--- config.mk ---
export PLATFORM = ihp-sg13g2
export DESIGN_NAME = median_filt_ctrl
export DESIGN_NICKNAME = d
export VERILOG_FILES = /design/src/rtl/median_filt_ctrl_pkg.sv /design/src/rtl/median_filt_ctrl_vid_timing_meas.sv /design/src/rtl/median_filt_ctrl.sv
export SDC_FILE = /design/constraint.sdc
export NUM_CORES = 1
export LEC_CHECK = 0
export BUFFER_PORTS_ARGS = -buffer_cell sg13g2_buf_1
export CAP_MARGIN = 20
export CORE_ASPECT_RATIO = 0.5
export CORE_MARGIN = 20
export CORE_UTILIZATION = 31
export DETAILED_ROUTE_END_ITERATION = 8
export HOLD_SLACK_MARGIN = 0.06
export PLACE_DENSITY = 0.48
export SLEW_MARGIN = 20
export SYNTH_ARGS = -nofsm -noshare
export SYNTH_HDL_FRONTEND = slang
export SYNTH_SLANG_ARGS = --single-unit
--- constraint.sdc ---
create_clock -name rx_clk -period 3.09 [get_ports rx_clk]
set_clock_uncertainty 0.15 [all_clocks]
set_input_delay 0.309 -clock rx_clk [delete_from_list [all_inputs] [get_ports rx_clk]]
set_output_delay 0.309 -clock rx_clk [all_outputs]
set_load 0.01 [all_outputs]
--- src/rtl/median_filt_ctrl_pkg.sv ---
// rtl/median_filt_ctrl_pkg.sv - shared types and constants for the median filter controller
package median_filt_ctrl_pkg;

  typedef enum logic [1:0] {
    ST_UNLOCKED = 2'd0,
    ST_CHECK    = 2'd1,
    ST_LOCKED   = 2'd2
  } lock_state_t;

  localparam int CNT_W   = 12;
  localparam int MATCH_W = 4;
  localparam logic [CNT_W-1:0] CNT_MAX = 12'd4095;

  function automatic logic [CNT_W-1:0] sat_inc(input logic [CNT_W-1:0] v);
    return (v == CNT_MAX) ? v : v + CNT_W'(1);
  endfunction

endpackage

--- src/rtl/median_filt_ctrl_vid_timing_meas.sv ---
// rtl/median_filt_ctrl_vid_timing_meas.sv - frame boundary detect and per-frame line/pixel measurement
module vid_timing_meas
  import median_filt_ctrl_pkg::*;
#(
  parameter bit SYNC_POL = 1'b1
) (
  input  logic             rx_clk,
  input  logic             rstn,
  input  logic             rx_dv,
  input  logic             rx_vs,
  output logic             fb,
  output logic [CNT_W-1:0] cand_h,
  output logic [CNT_W-1:0] cand_v,
  output logic             frame_bad
);

  logic             vs_act, vs_d, dv_d, dv_fall;
  logic [CNT_W-1:0] pix_cnt, line_cnt, ref_len;
  logic [CNT_W-1:0] line_cnt_nx, ref_len_nx;
  logic             bad, bad_nx;

  assign vs_act  = (rx_vs == SYNC_POL);
  assign fb      = vs_act & ~vs_d;
  assign dv_fall = dv_d & ~rx_dv;

  // Next-state view of the frame so a line ending on the fb cycle still counts.
  always_comb begin
    line_cnt_nx = line_cnt;
    ref_len_nx  = ref_len;
    bad_nx      = bad;
    if (rx_dv && pix_cnt == CNT_MAX) bad_nx = 1'b1;
    if (dv_fall) begin
      line_cnt_nx = sat_inc(line_cnt);
      if (line_cnt == CNT_MAX) bad_nx = 1'b1;
      if (line_cnt == '0) ref_len_nx = pix_cnt;
      else if (pix_cnt != ref_len) bad_nx = 1'b1;
    end
  end

  assign cand_h    = ref_len_nx;
  assign cand_v    = line_cnt_nx;
  assign frame_bad = bad_nx | (line_cnt_nx == '0);

  always_ff @(posedge rx_clk or negedge rstn) begin
    if (!rstn) begin
      vs_d     <= 1'b0;
      dv_d     <= 1'b0;
      pix_cnt  <= '0;
      line_cnt <= '0;
      ref_len  <= '0;
      bad      <= 1'b0;
    end else begin
      vs_d <= vs_act;
      dv_d <= rx_dv;
      if (fb) begin
        pix_cnt  <= '0;
        line_cnt <= '0;
        ref_len  <= '0;
        bad      <= 1'b0;
      end else begin
        line_cnt <= line_cnt_nx;
        ref_len  <= ref_len_nx;
        bad      <= bad_nx;
        if (dv_fall) pix_cnt <= '0;
        else if (rx_dv) pix_cnt <= sat_inc(pix_cnt);
      end
    end
  end

endmodule

--- src/rtl/median_filt_ctrl.sv ---
// rtl/median_filt_ctrl.sv - timing lock, filter core control and frame-aligned TX source select
// MODE_SWITCH_BLANK_EN: blank TX RGB for one frame after every mode_act change.
module median_filt_ctrl
  import median_filt_ctrl_pkg::*;
#(
  parameter int LOCK_FRAMES = 4,
  parameter int TIMEOUT_CYC = 4194304,
  parameter bit SYNC_POL    = 1'b1
) (
  input  logic             rx_clk,
  input  logic             rstn,
  input  logic [7:0]       rx_red,
  input  logic [7:0]       rx_green,
  input  logic [7:0]       rx_blue,
  input  logic             rx_dv,
  input  logic             rx_hs,
  input  logic             rx_vs,
  input  logic [7:0]       filt_red,
  input  logic [7:0]       filt_green,
  input  logic [7:0]       filt_blue,
  input  logic             filt_dv,
  input  logic             filt_hs,
  input  logic             filt_vs,
  output logic             filt_rst,
  output logic             filt_start,
  input  logic             mode_req,
  output logic [7:0]       tx_red,
  output logic [7:0]       tx_green,
  output logic [7:0]       tx_blue,
  output logic             tx_dv,
  output logic             tx_hs,
  output logic             tx_vs,
  output logic             mode_act,
  output logic             locked,
  output logic             lock_lost,
  output logic [CNT_W-1:0] h_active,
  output logic [CNT_W-1:0] v_active
);

  localparam int TO_W = $clog2(TIMEOUT_CYC + 1);
  localparam logic [TO_W-1:0]    TO_LAST = TO_W'(TIMEOUT_CYC - 1);
  localparam logic [MATCH_W-1:0] LOCK_N  = MATCH_W'(LOCK_FRAMES);

  logic               fb, frame_bad, cand_match, timeout;
  logic [CNT_W-1:0]   cand_h, cand_v, st_h, st_v, st_h_nx, st_v_nx;
  logic [MATCH_W-1:0] match_cnt, match_nx;
  logic [TO_W-1:0]    to_cnt;
  logic               mode_nx, lost_nx, blank;
  lock_state_t        state, state_nx;
  logic [7:0]         src_red, src_green, src_blue;
  logic               src_dv, src_hs, src_vs;

  vid_timing_meas #(.SYNC_POL(SYNC_POL)) u_meas (
    .rx_clk    (rx_clk),
    .rstn      (rstn),
    .rx_dv     (rx_dv),
    .rx_vs     (rx_vs),
    .fb        (fb),
    .cand_h    (cand_h),
    .cand_v    (cand_v),
    .frame_bad (frame_bad)
  );

  assign cand_match = (cand_h == st_h) && (cand_v == st_v);
  assign timeout    = ~fb && (to_cnt == TO_LAST);
  assign locked     = (state == ST_LOCKED);

  always_comb begin
    state_nx = state;
    match_nx = match_cnt;
    st_h_nx  = st_h;
    st_v_nx  = st_v;
    mode_nx  = mode_act;
    lost_nx  = 1'b0;
    if (timeout) begin
      state_nx = ST_UNLOCKED;
      mode_nx  = 1'b0;
      lost_nx  = (state == ST_LOCKED);
    end else if (fb) begin
      case (state)
        ST_UNLOCKED: if (!frame_bad) begin
          state_nx = ST_CHECK;
          match_nx = MATCH_W'(1);
          st_h_nx  = cand_h;
          st_v_nx  = cand_v;
        end
        ST_CHECK: begin
          if (frame_bad) begin
            state_nx = ST_UNLOCKED;
          end else if (cand_match) begin
            match_nx = match_cnt + MATCH_W'(1);
            if (match_nx == LOCK_N) begin
              state_nx = ST_LOCKED;
              mode_nx  = mode_req;
            end
          end else begin
            match_nx = MATCH_W'(1);
            st_h_nx  = cand_h;
            st_v_nx  = cand_v;
          end
        end
        ST_LOCKED: begin
          if (frame_bad || !cand_match) begin
            state_nx = ST_UNLOCKED;
            mode_nx  = 1'b0;
            lost_nx  = 1'b1;
          end else begin
            mode_nx = mode_req;
          end
        end
        default: state_nx = ST_UNLOCKED;
      endcase
    end
  end

  always_ff @(posedge rx_clk or negedge rstn) begin
    if (!rstn) begin
      state      <= ST_UNLOCKED;
      match_cnt  <= '0;
      st_h       <= '0;
      st_v       <= '0;
      h_active   <= '0;
      v_active   <= '0;
      mode_act   <= 1'b0;
      lock_lost  <= 1'b0;
      filt_rst   <= 1'b1;
      filt_start <= 1'b0;
      to_cnt     <= '0;
    end else begin
      state      <= state_nx;
      match_cnt  <= match_nx;
      st_h       <= st_h_nx;
      st_v       <= st_v_nx;
      mode_act   <= mode_nx;
      lock_lost  <= lost_nx;
      filt_rst   <= ~locked;
      filt_start <= locked;
      if (state != ST_LOCKED && state_nx == ST_LOCKED) begin
        h_active <= st_h_nx;
        v_active <= st_v_nx;
      end
      // Saturate so the timeout stays asserted until the next fb.
      if (fb) to_cnt <= '0;
      else if (to_cnt != TO_LAST) to_cnt <= to_cnt + TO_W'(1);
    end
  end

`ifdef MODE_SWITCH_BLANK_EN
  always_ff @(posedge rx_clk or negedge rstn) begin
    if (!rstn) blank <= 1'b0;
    else if (mode_nx != mode_act) blank <= 1'b1;
    else if (fb) blank <= 1'b0;
  end
`else
  assign blank = 1'b0;
`endif

  always_comb begin
    src_red   = rx_red;
    src_green = rx_green;
    src_blue  = rx_blue;
    src_dv    = rx_dv;
    src_hs    = rx_hs;
    src_vs    = rx_vs;
    if (mode_act) begin
      src_red   = filt_red;
      src_green = filt_green;
      src_blue  = filt_blue;
      src_dv    = filt_dv;
      src_hs    = filt_hs;
      src_vs    = filt_vs;
    end
  end

  always_ff @(posedge rx_clk or negedge rstn) begin
    if (!rstn) begin
      tx_red   <= '0;
      tx_green <= '0;
      tx_blue  <= '0;
      tx_dv    <= 1'b0;
      tx_hs    <= 1'b0;
      tx_vs    <= 1'b0;
    end else begin
      tx_red   <= blank ? 8'd0 : src_red;
      tx_green <= blank ? 8'd0 : src_green;
      tx_blue  <= blank ? 8'd0 : src_blue;
      tx_dv    <= src_dv;
      tx_hs    <= src_hs;
      tx_vs    <= src_vs;
    end
  end

endmodule
* Word-level counts from Yosys, hierarchy flattened
Cells that the tools add are included.
** Cells by class
- Multiplexer cells :: 59
- Reduce and logical (&&, ||, !) cells :: 17
- Equal/unequal tests :: 18
- Bitwise logic cells :: 8
- Add/sub/neg operators :: 4
** Operators with widths (number)
- 12-bit two-way mux :: 20
- 12-bit case mux with 2 select lines :: 2
- 23-bit two-way mux :: 2
- 12-bit by 1-bit adder with 12-bit output, second input constant :: 2
- 12-bit == test :: 2
- 12-bit == test, second input constant :: 2
- 12-bit logical NOT :: 2
- 8-bit two-way mux :: 3
- 23-bit by 1-bit adder with 23-bit output, second input constant :: 1
- 23-bit by 22-bit == test with 1-bit output, second input constant :: 1
- 23-bit by 22-bit != test with 1-bit output, second input constant :: 1
- 1-bit two-way mux :: 19
- 2-bit two-way mux :: 7
- 4-bit two-way mux :: 3
- 12-bit != test :: 1
- 5-bit AND reduction :: 2
- 3-bit != test, second input constant :: 3
- 4-bit case mux with 2 select lines :: 1
- 2-bit != test, second input constant :: 3
- 2-bit case mux with 3 select lines :: 1
- 2-bit nonzero test :: 3
- 3-bit nonzero test :: 2
- 1-bit NOT :: 5
- 4-bit by 1-bit adder with 4-bit output, second input constant :: 1
- other kinds (12) :: 17
** Storage, ports and cells
- Word-level logic and storage cells :: 129
- Input bits :: 57
- Bits in registers :: 147

* Logic depth before layout (Yosys ltp)
Gate-level depths: netlist of run 1.
- Depth after elaboration :: 15
- Gate-level depth with buffers :: 14
- Gate-level depth less buffers :: 9

* Hierarchy
A second synthesis of run 1 with hierarchy kept.
** Unflattened totals
- Cell total of the unflattened synthesis :: 601
- Area total of the unflattened synthesis :: 12610.0 sq um
** By module, submodules not included
- median_filt_ctrl :: area each 8792.5 sq um, instances 1, cells an instance 382, seq. area each 5290.8 sq um
- vid_timing_meas :: area each 3817.5 sq um, instances 1, cells an instance 219, seq. area each 1910.6 sq um

* Least setup slack after synthesis of run 1
OpenSTA, ideal clock, no wires.
- Kind :: register -> register
- Start point :: register u_meas.line_cnt[3]
- End point :: register h_active[0]
- Path slack :: 0.871 ns
- Data required time :: 2.822 ns
- Library setup time :: 0.118 ns
- Stages on the path, launching flop included :: 14
- Path buffers :: 5
- Arrival :: 1.951 ns
- Cell sequence :: dfrbpq_1 > buf_16 > nor4_2 > nand4_1 > nor2_2 > buf_8 > mux2_2 > a221oi_1 > nand3_1 > buf_2 > or4_1 > buf_2 > buf_4 > mux2_1
** Between the ends
- Cells in the longest elaborated chain, start to end :: 13
- Elaborated cells on any way between the ends :: 33
- Those cells by class :: add/sub: 1; eq/ne: 4; mux: 21; bitwise: 1; reduce/logical: 6
** Ends and longest elaborated chain
- from (decl) :: line median_filt_ctrl_vid_timing_meas.sv:18 : logic [CNT_W-1:0] pix_cnt, line_cnt, ref_len;
- from (signal assigned) :: line median_filt_ctrl_vid_timing_meas.sv:61 : line_cnt <= line_cnt_nx;
- 12-bit by 1-bit adder with 12-bit output (tied with other cells) :: line median_filt_ctrl_pkg.sv:15 : return (v == CNT_MAX) ? v : v + CNT_W'(1);
- 12-bit two-way mux (tied with other cells) :: line median_filt_ctrl_pkg.sv:15
- 12-bit two-way mux / 1-bit two-way mux (equally long branches) :: line median_filt_ctrl_vid_timing_meas.sv:32, median_filt_ctrl_vid_timing_meas.sv:36
- 12-bit == test / 1-bit two-way mux (equally long branches) :: line median_filt_ctrl.sv:64, median_filt_ctrl_vid_timing_meas.sv:35
- 1-bit logical AND / 1-bit two-way mux (equally long branches) :: line median_filt_ctrl.sv:64, median_filt_ctrl_vid_timing_meas.sv:32
- 1-bit logical NOT / 1-bit bitwise OR (equally long branches) :: line median_filt_ctrl.sv:103, median_filt_ctrl_vid_timing_meas.sv:42
- 1-bit logical OR :: line median_filt_ctrl.sv:103 : if (frame_bad || !cand_match) begin
- 2-bit two-way mux :: line median_filt_ctrl.sv:103
- 2-bit case mux with 3 select lines :: line median_filt_ctrl.sv:80 : case (state)
- 2-bit two-way mux :: line median_filt_ctrl.sv:79 : end else if (fb) begin
- 2-bit two-way mux :: line median_filt_ctrl.sv:75 : if (timeout) begin
- 2-bit == test :: line median_filt_ctrl.sv:138 : if (state != ST_LOCKED && state_nx == ST_LOCKED) begin
- 1-bit logical AND :: line median_filt_ctrl.sv:138
- to (signal assigned) :: line median_filt_ctrl.sv:139 : h_active <= st_h_nx;
- to (decl) :: line median_filt_ctrl.sv:36 : output logic [CNT_W-1:0] h_active,
Parallel ways exist; a longest one is shown, timed or not.
A chain may end at the register's enable or synchronous reset.

* Worst setup path in the final report of run 1
- Start point :: input rx_dv
- End point :: register v_active[10]
** Between the ends
- Cells in the longest elaborated chain, start to end :: 14
- Elaborated cells on any way between the ends :: 32
- Those cells by class :: eq/ne: 3; mux: 20; bitwise: 3; reduce/logical: 6
** Ends and longest elaborated chain
- from (decl) :: line median_filt_ctrl.sv:15 : input logic rx_dv,
- 1-bit logical AND :: line median_filt_ctrl_vid_timing_meas.sv:31 : if (rx_dv && pix_cnt == CNT_MAX) bad_nx = 1'b1;
- 1-bit two-way mux :: line median_filt_ctrl_vid_timing_meas.sv:31
- 1-bit two-way mux :: line median_filt_ctrl_vid_timing_meas.sv:34 : if (line_cnt == CNT_MAX) bad_nx = 1'b1;
- 1-bit two-way mux :: line median_filt_ctrl_vid_timing_meas.sv:36 : else if (pix_cnt != ref_len) bad_nx = 1'b1;
- 1-bit two-way mux :: line median_filt_ctrl_vid_timing_meas.sv:35 : if (line_cnt == '0) ref_len_nx = pix_cnt;
- 1-bit two-way mux :: line median_filt_ctrl_vid_timing_meas.sv:32 : if (dv_fall) begin
- 1-bit bitwise OR :: line median_filt_ctrl_vid_timing_meas.sv:42 : assign frame_bad = bad_nx | (line_cnt_nx == '0);
- 1-bit logical OR :: line median_filt_ctrl.sv:103
- 2-bit two-way mux :: line median_filt_ctrl.sv:103
- 2-bit case mux with 3 select lines :: line median_filt_ctrl.sv:80
- 2-bit two-way mux :: line median_filt_ctrl.sv:79
- 2-bit two-way mux :: line median_filt_ctrl.sv:75
- 2-bit == test :: line median_filt_ctrl.sv:138
- 1-bit logical AND :: line median_filt_ctrl.sv:138
- to (signal assigned) :: line median_filt_ctrl.sv:140 : v_active <= st_v_nx;
- to (decl) :: line median_filt_ctrl.sv:37 : output logic [CNT_W-1:0] v_active
Parallel ways exist; a longest one is shown, timed or not.

==> results of run 1 <==
-- registers in the layout (all words and copies together) (netlist names) --
name / cells
filt_rst: 1
filt_start: 1
h_active: 12
lock_lost: 1
match_cnt: 4
mode_act: 1
st_h: 12
st_v: 12
state: 2
to_cnt: 23
tx_blue: 8
tx_dv: 1
tx_green: 8
tx_hs: 1
tx_red: 8
tx_vs: 1
u_meas.bad: 1
u_meas.dv_d: 1
u_meas.line_cnt: 12
u_meas.pix_cnt: 12
u_meas.ref_len: 12
u_meas.vs_d: 1
v_active: 12
-- Yosys cell counts, types with 19 or more instances --
library cell,n
dfrbpq_1,147
mux2_1,74
nor2_1,66
nand2_1,51
o21ai_1,42
xor2_1,34
and2_1,30
xnor2_1,30
buf_1,28
inv_1,28
nand4_1,24
a21oi_1,22
nand3_1,22
nor3_1,19
-- layout by cell type (no fill, tap or decap), types with 34 or more instances in the layout --
| cell | n |
|---|---|
| nand2_1 | 51 |
| inv_1 | 41 |
| mux2_1 | 74 |
| buf_1 | 174 |
| dlygate4sd3_1 | 54 |
| o21ai_1 | 42 |
| nor2_1 | 66 |
| dfrbpq_1 | 147 |
| buf_16 | 49 |
| xor2_1 | 34 |
-- per-layer routing --
metal | wire length, microns | up-vias | share of wire, % | global-route usage [%]
Metal5 | 0 | - | 0 | 0
Metal4 | 630 | 0 | 2.1 | 0.0534
Metal3 | 12700 | 112 | 42 | 9.67
Metal2 | 16900 | 2802 | 56 | 15.9
Metal1 | - | 3181 | - | -
-- cell families (layout without fill, tap and decap cells) --
kind of cell | Yosys count | count (layout) | share of synthesized area, %
multiplexers | 75 | 75 | 9.81
buffers and inverters | 81 | 322 | 5.24
AND/OR/NAND/NOR | 300 | 300 | 20.2
AO/OA/AOI/OAI | 85 | 85 | 6.17
XOR/XNOR | 64 | 64 | 6.69
flip-flops | 147 | 147 | 51.9
-- stage by stage --
stage	total power [mW]	std cells	cell area [sq um]	hold WS (ns)	utilization, %
6_report	6.28	993	17800	0.153	41.4
5_1_grt	6.45	993	17800	0.176	41.4
4_1_cts	6.31	990	17800	0.161	41.4
3_5_place_dp	3.14	874	14600	0.155	34.0
3_3_place_gp	3.14	874	14600	0.148	34.0
2_1_floorplan	3.00	752	13900	0.124	-
-- path summary, 6_finish.rpt --
kind | slack (ns) | end
setup / recovery | 0.25 | v_active[10]$_DFFE_PN0P_
hold / removal | 0.15 | to_cnt[0]$_DFFE_PN0P_
setup reg to reg | 0.41 | v_active[10]$_DFFE_PN0P_
hold reg to reg | 0.15 | to_cnt[0]$_DFFE_PN0P_
max in group asynchronous | 1.84 | st_h[3]$_DFF_PN0_
min in group asynchronous | 0.19 | v_active[7]$_DFFE_PN0P_
-- worst reg2reg max path, stage by stage (launching register included) --
cell and delay, ns:
dfrbpq_1 0.19, buf_1 0.14, nand4_1 0.32, nor3_2 0.35, a22oi_1 0.15, or3_1 0.19, nor4_2 0.24, nand4_1 0.14
or4_1 0.37, buf_4 0.17, mux2_1 0.15
-- area by class of cell --
cell class	count	area share (%)
Inverter	28	0.856
Multi-Input combinational cell	524	33.5
Sequential cell	147	40.5
Timing Repair Buffer	232	12.3
Clock buffer	49	12.5
Clock inverter	13	0.398
-- timing repair --
action	4_1_cts	5_1_grt
gates resized for setup	0	0
endpoints found under the setup margin	0	30
hold endpoints to repair	29	0
setup buffers	0	3
hold buffers	54	0
-- power by group --
group	switching (mW)	internal, mW
sequential	0.0554	2.68
combinational	0.230	0.198
clock	0.805	2.31
total	1.09	5.19
==> impl_metrics.env, run 1 <==
export IMPL_place_worst_setup_slack_ns=0.222
export IMPL_drt_pre_antenna_iters=4
export IMPL_synthesis_nets=809
export IMPL_static_leakage_power_nw=1710
export IMPL_worstMarginPinSlew_ns=0.386
export IMPL_grt_ovfl_total=0
export IMPL_cp_buffers_inverters=3
export IMPL_drt_first_iter_violations=349
export IMPL_fp_row_count=38
export IMPL_flops_latches_synth=147
export IMPL_worst_vdd_drop_v=0.0103
export IMPL_post_route_worst_setup_slack_ns=0.246
export IMPL_cap_violations=0
export IMPL_hold_viol=0
export IMPL_synth_cells=752
export IMPL_critical_path_cell_chain="dlygate4sd3_1, buf_1, nor2b_1, nand3_1, a221oi_1, nand4_1, nor4_2, nand4_1, or4_1, buf_4, mux2_1"
export IMPL_port_buffers=112
export IMPL_total_via_count_after_detailed_routing=6095
export IMPL_tap_cell_count=0
export IMPL_route_detailed_vias_per_inst=6.14
export IMPL_fillers=2566
export IMPL_drt_antenna_net_count=0
export IMPL_via_count_of_the_first_global_routing_pass=6470
export IMPL_layout_stage_area_growth_over_the_synthesis_result_pct=28.2
export IMPL_antenna_cells_inserted=0
export IMPL_share_of_cells_above_drive_strength_1_pct=6.65
export IMPL_tritoncts="built"
export IMPL_synth_area_sq_um=13900
export IMPL_place_hpwl_microns=23100
export IMPL_area_taken_by_multi_input_logic_gates_sq_um=5960
export IMPL_fp_coreArea_sq_um=43000
export IMPL_grt_pass1_wl_microns=46400
export IMPL_track_usage_pct=6.23
export IMPL_fp_dieH_microns=190
export IMPL_grt_setup_unrepaired="no"
export IMPL_synth_yosys_seq_area_share_pct=51.9
export IMPL_fin_tns_setup_ns=0
export IMPL_worstSkewPairLatency_ns=0.29
export IMPL_register_area_sq_um=7200
export IMPL_most_numerous_cell_on_the_critical_path="nand4_1"
export IMPL_worstSetupEndpointType="register"
export IMPL_clkSinkCount=147
export IMPL_finalWeightedCongestion=0.496
export IMPL_r2r_start="u_meas.line_cnt[3]$_DFF_PN0_"
export IMPL_final_net_count=1039
export IMPL_max_slew_margin_rel_pct=84.6
export IMPL_leading_register_cell_type_out_of_synthesis="dfrbpq_1"
export IMPL_cp_slowest_stage_delay_ns=0.37
export IMPL_holdCritPathClass="register to register"
export IMPL_setup_viol_count_final=0
export IMPL_antenna_violations_before_repair=0
export IMPL_synth_cell_type_count=36
export IMPL_clk_transition_reported_paths_ns=0.02
export IMPL_fanout_violations=1
export IMPL_die_wd_microns=339
export IMPL_die_area_sq_um=64400
export IMPL_path_depth=11
export IMPL_path_delay_family="simple AND/OR/NAND/NOR gates"
export IMPL_status="finished with violations"
export IMPL_clock_buffers_created_by_tritoncts=49
export IMPL_route_detailed_drc=0
export IMPL_worstSetupPathType="input pin to register"
export IMPL_max_freq_mhz=352
export IMPL_ratio_of_final_minimum_period_to_clock_period_pct=92.1
export IMPL_maximum_number_of_pins_on_one_net_before_global_route_repair=17
export IMPL_floorplan_initialDensity_pct=32.3
export IMPL_synth_area_top_cells="dfrbpq_1 (52%), mux2_1 (9.7%), xor2_1 (3.6%)"
export IMPL_cellPowerDensity_nw_per_um2=353
export IMPL_route_final_wire_length_microns=30300
export IMPL_worstPathMaxFanout=8
export IMPL_cp_data_required_time_ns=3.11
export IMPL_maximum_root_to_sink_buffer_count=3
export IMPL_pin_count=113
export IMPL_clockRootBuffer="buf_16"
export IMPL_synth_top_cell_area_share_pct=51.9
export IMPL_post_drt_wl_per_cell_microns=30.5
export IMPL_worst_r2r_path_depth=10
export IMPL_htree_num_levels=5
export IMPL_arr_time_crit_path_ns=2.86
export IMPL_synthesis_yosys_warnings=1
export IMPL_startpoint_type="input pin"
export IMPL_holdCritStartpoint="to_cnt[0]$_DFFE_PN0P_"
export IMPL_critical_path_slowest_cell="or4_1"
export IMPL_layout_min_cycle_time_ns=2.84
export IMPL_violations="max-fanout violations"
export IMPL_final_max_slew_viol_count=0
export IMPL_post_synth_top_area_cell="dfrbpq_1"
export IMPL_postSynthAreaPerCell_sq_um=18.5
export IMPL_crit_path_start="rx_dv"
export IMPL_hold_path_depth=1
Power figures use the tool's default switching activity.
==> run 2: changes to the inputs <==
Clock period 3.09 ns to 3.1 ns, I/O delays scaled along.
==> impl_metrics.env, run 2 (same netlist as run 1, synthesis figures left out) <==
export IMPL_clock_buffers_created_by_tritoncts=49
export IMPL_arr_time_crit_path_ns=2.97
export IMPL_worstMarginPinSlew_ns=0.379
export IMPL_final_common_cell="buf_1"
export IMPL_max_slew_margin_rel_pct=84.9
export IMPL_pin_count=113
export IMPL_fanout_violations=1
export IMPL_maximum_number_of_pins_on_one_net_before_global_route_repair=17
export IMPL_htree_num_levels=5
export IMPL_maximum_root_to_sink_buffer_count=3
export IMPL_status="finished with violations"
export IMPL_grt_setup_unrepaired="no"
export IMPL_most_numerous_cell_on_the_critical_path="a221oi_1"
export IMPL_grt_ovfl_total=0
export IMPL_startpoint_type="input pin"
export IMPL_mostFrequentLayoutCells="buf_1 (174), dfrbpq_1 (147), mux2_1 (74), nor2_1 (66), dlygate4sd3_1 (54)"
export IMPL_final_net_count=1040
export IMPL_cp_data_required_time_ns=3.11
export IMPL_tap_cell_count=0
export IMPL_clkSinkCount=147
export IMPL_antenna_cells_inserted=0
export IMPL_largest_register_ffs=23
export IMPL_worstSetupEndpointType="register"
export IMPL_worstSetupPathType="input pin to register"
export IMPL_tritoncts="built"
export IMPL_max_freq_mhz=339
export IMPL_layout_min_cycle_time_ns=2.95
export IMPL_worst_vdd_drop_v=0.00739
export IMPL_drt_pre_antenna_iters=4
export IMPL_die_area_sq_um=64400
export IMPL_die_wd_microns=339
export IMPL_register_with_the_most_flip_flops="to_cnt"
export IMPL_finalWeightedCongestion=0.485
export IMPL_cap_violations=0
export IMPL_layout_stage_area_growth_over_the_synthesis_result_pct=28.1
export IMPL_fillers=2604
export IMPL_place_hpwl_microns=22900
export IMPL_finish_utilization_pct=41.4
export IMPL_critical_path_slowest_cell="dlygate4sd3_1"
export IMPL_setup_viol_count_final=0
export IMPL_track_usage_pct=6.24
export IMPL_whs_ns=0.158
export IMPL_floorplan_initialDensity_pct=32.3
export IMPL_total_via_count_after_detailed_routing=6110
export IMPL_critical_path_cell_chain="dlygate4sd3_1, buf_1, nand3b_1, nor4_2, or2_1, a221oi_1, a221oi_1, nand4_1, or4_1, buf_2, mux2_1"
export IMPL_register_area_sq_um=7200
export IMPL_fp_dieH_microns=190
export IMPL_route_detailed_drc=0
export IMPL_final_max_slew_viol_count=0
export IMPL_clockRootBuffer="buf_16"
export IMPL_antenna_violations_before_repair=0
export IMPL_cellPowerDensity_nw_per_um2=352
export IMPL_port_buffers=112
export IMPL_drt_antenna_net_count=0
export IMPL_fp_row_count=38
export IMPL_via_count_of_the_first_global_routing_pass=6576
export IMPL_route_final_wire_length_microns=30300
export IMPL_post_drt_wl_per_cell_microns=30.5
export IMPL_route_detailed_vias_per_inst=6.15
export IMPL_violations="max-fanout violations"
export IMPL_cp_slowest_stage_delay_ns=0.36
export IMPL_fin_tns_setup_ns=0
export IMPL_worstSkewPairLatency_ns=0.29
export IMPL_ratio_of_final_minimum_period_to_clock_period_pct=95.3
export IMPL_worstPathMaxFanout=8
export IMPL_holdCritPathClass="register to register"
export IMPL_share_of_cells_above_drive_strength_1_pct=6.74
export IMPL_grt_pass1_wl_microns=46600
export IMPL_area_taken_by_multi_input_logic_gates_sq_um=5960
export IMPL_clk_transition_reported_paths_ns=0.02
export IMPL_static_leakage_power_nw=1700
export IMPL_fp_coreArea_sq_um=43000
export IMPL_drt_first_iter_violations=303
export IMPL_hold_viol=0
[run 2: worst paths after layout]
| check | from | to | slack (ns) | cells past startpoint |
|---|---|---|---|---|
| hold / removal | to_cnt[0]$_DFFE_PN0P_ | to_cnt[0]$_DFFE_PN0P_ | 0.16 | 1 |
| setup reg to reg | u_meas.line_cnt[3]$_DFF_PN0_ | v_active[10]$_DFFE_PN0P_ | 0.38 | 10 |
| min in group asynchronous | rstn | st_h[6]$_DFF_PN0_ | 0.42 | 2 |
| setup / recovery | rx_dv | v_active[10]$_DFFE_PN0P_ | 0.15 | 11 |
| max in group asynchronous | rstn | tx_red[7]$_DFF_PN0_ | 1.75 | 4 |
| hold reg to reg | to_cnt[0]$_DFFE_PN0P_ | to_cnt[0]$_DFFE_PN0P_ | 0.16 | 1 |
[run 2: where the power goes]
| part | switching, mW | total (mW) | internal [mW] |
|---|---|---|---|
| Sequential | 0.0554 | 2.73 | 2.67 |
| Clock | 0.799 | 3.10 | 2.30 |
| Combinational | 0.232 | 0.432 | 0.200 |
[run 2: final cells by class]
type | count | share of cell area, %
clock buffers | 49 | 12.5
clock inverters | 13 | 0.398
inverters | 28 | 0.857
multi-input cells | 524 | 33.5
flip-flops and latches | 147 | 40.5
repair buffers | 233 | 12.3
[run 2: metrics by stage]
step	power, mW	std cells	worst slack, ns	instance area (sq um)
after floorplan	2.99	752	0.881	13900
after CTS	6.29	991	0.149	17800
after global placement	3.13	875	0.191	14600
after detailed placement	3.13	875	0.212	14600
after global routing	6.44	994	0.0478	17800
final	6.26	994	0.147	17800
[run 2: routing by layer]
metal | wire (microns) | up-vias | global-route usage, %
Metal1 | - | 3177 | -
Metal2 | 16900 | 2833 | 15.7
Metal3 | 13000 | 98 | 9.86
Metal4 | 422 | 2 | 0
Metal5 | 6 | - | 0
[run 2: timing repair]
action | CTS | global route
hold endpoints to repair | 29 | 0
setup endpoints to repair | 0 | 7
hold buffers | 54 | 0
gates resized for setup | 0 | 0
setup buffers | 0 | 3
[run 2: worst max-delay path, delay by kind of cell]
kind	cells	cell delay (ns)
buf+inv	3	0.67
mux	1	0.16
compound gates	2	0.47
simple gates	5	1.37
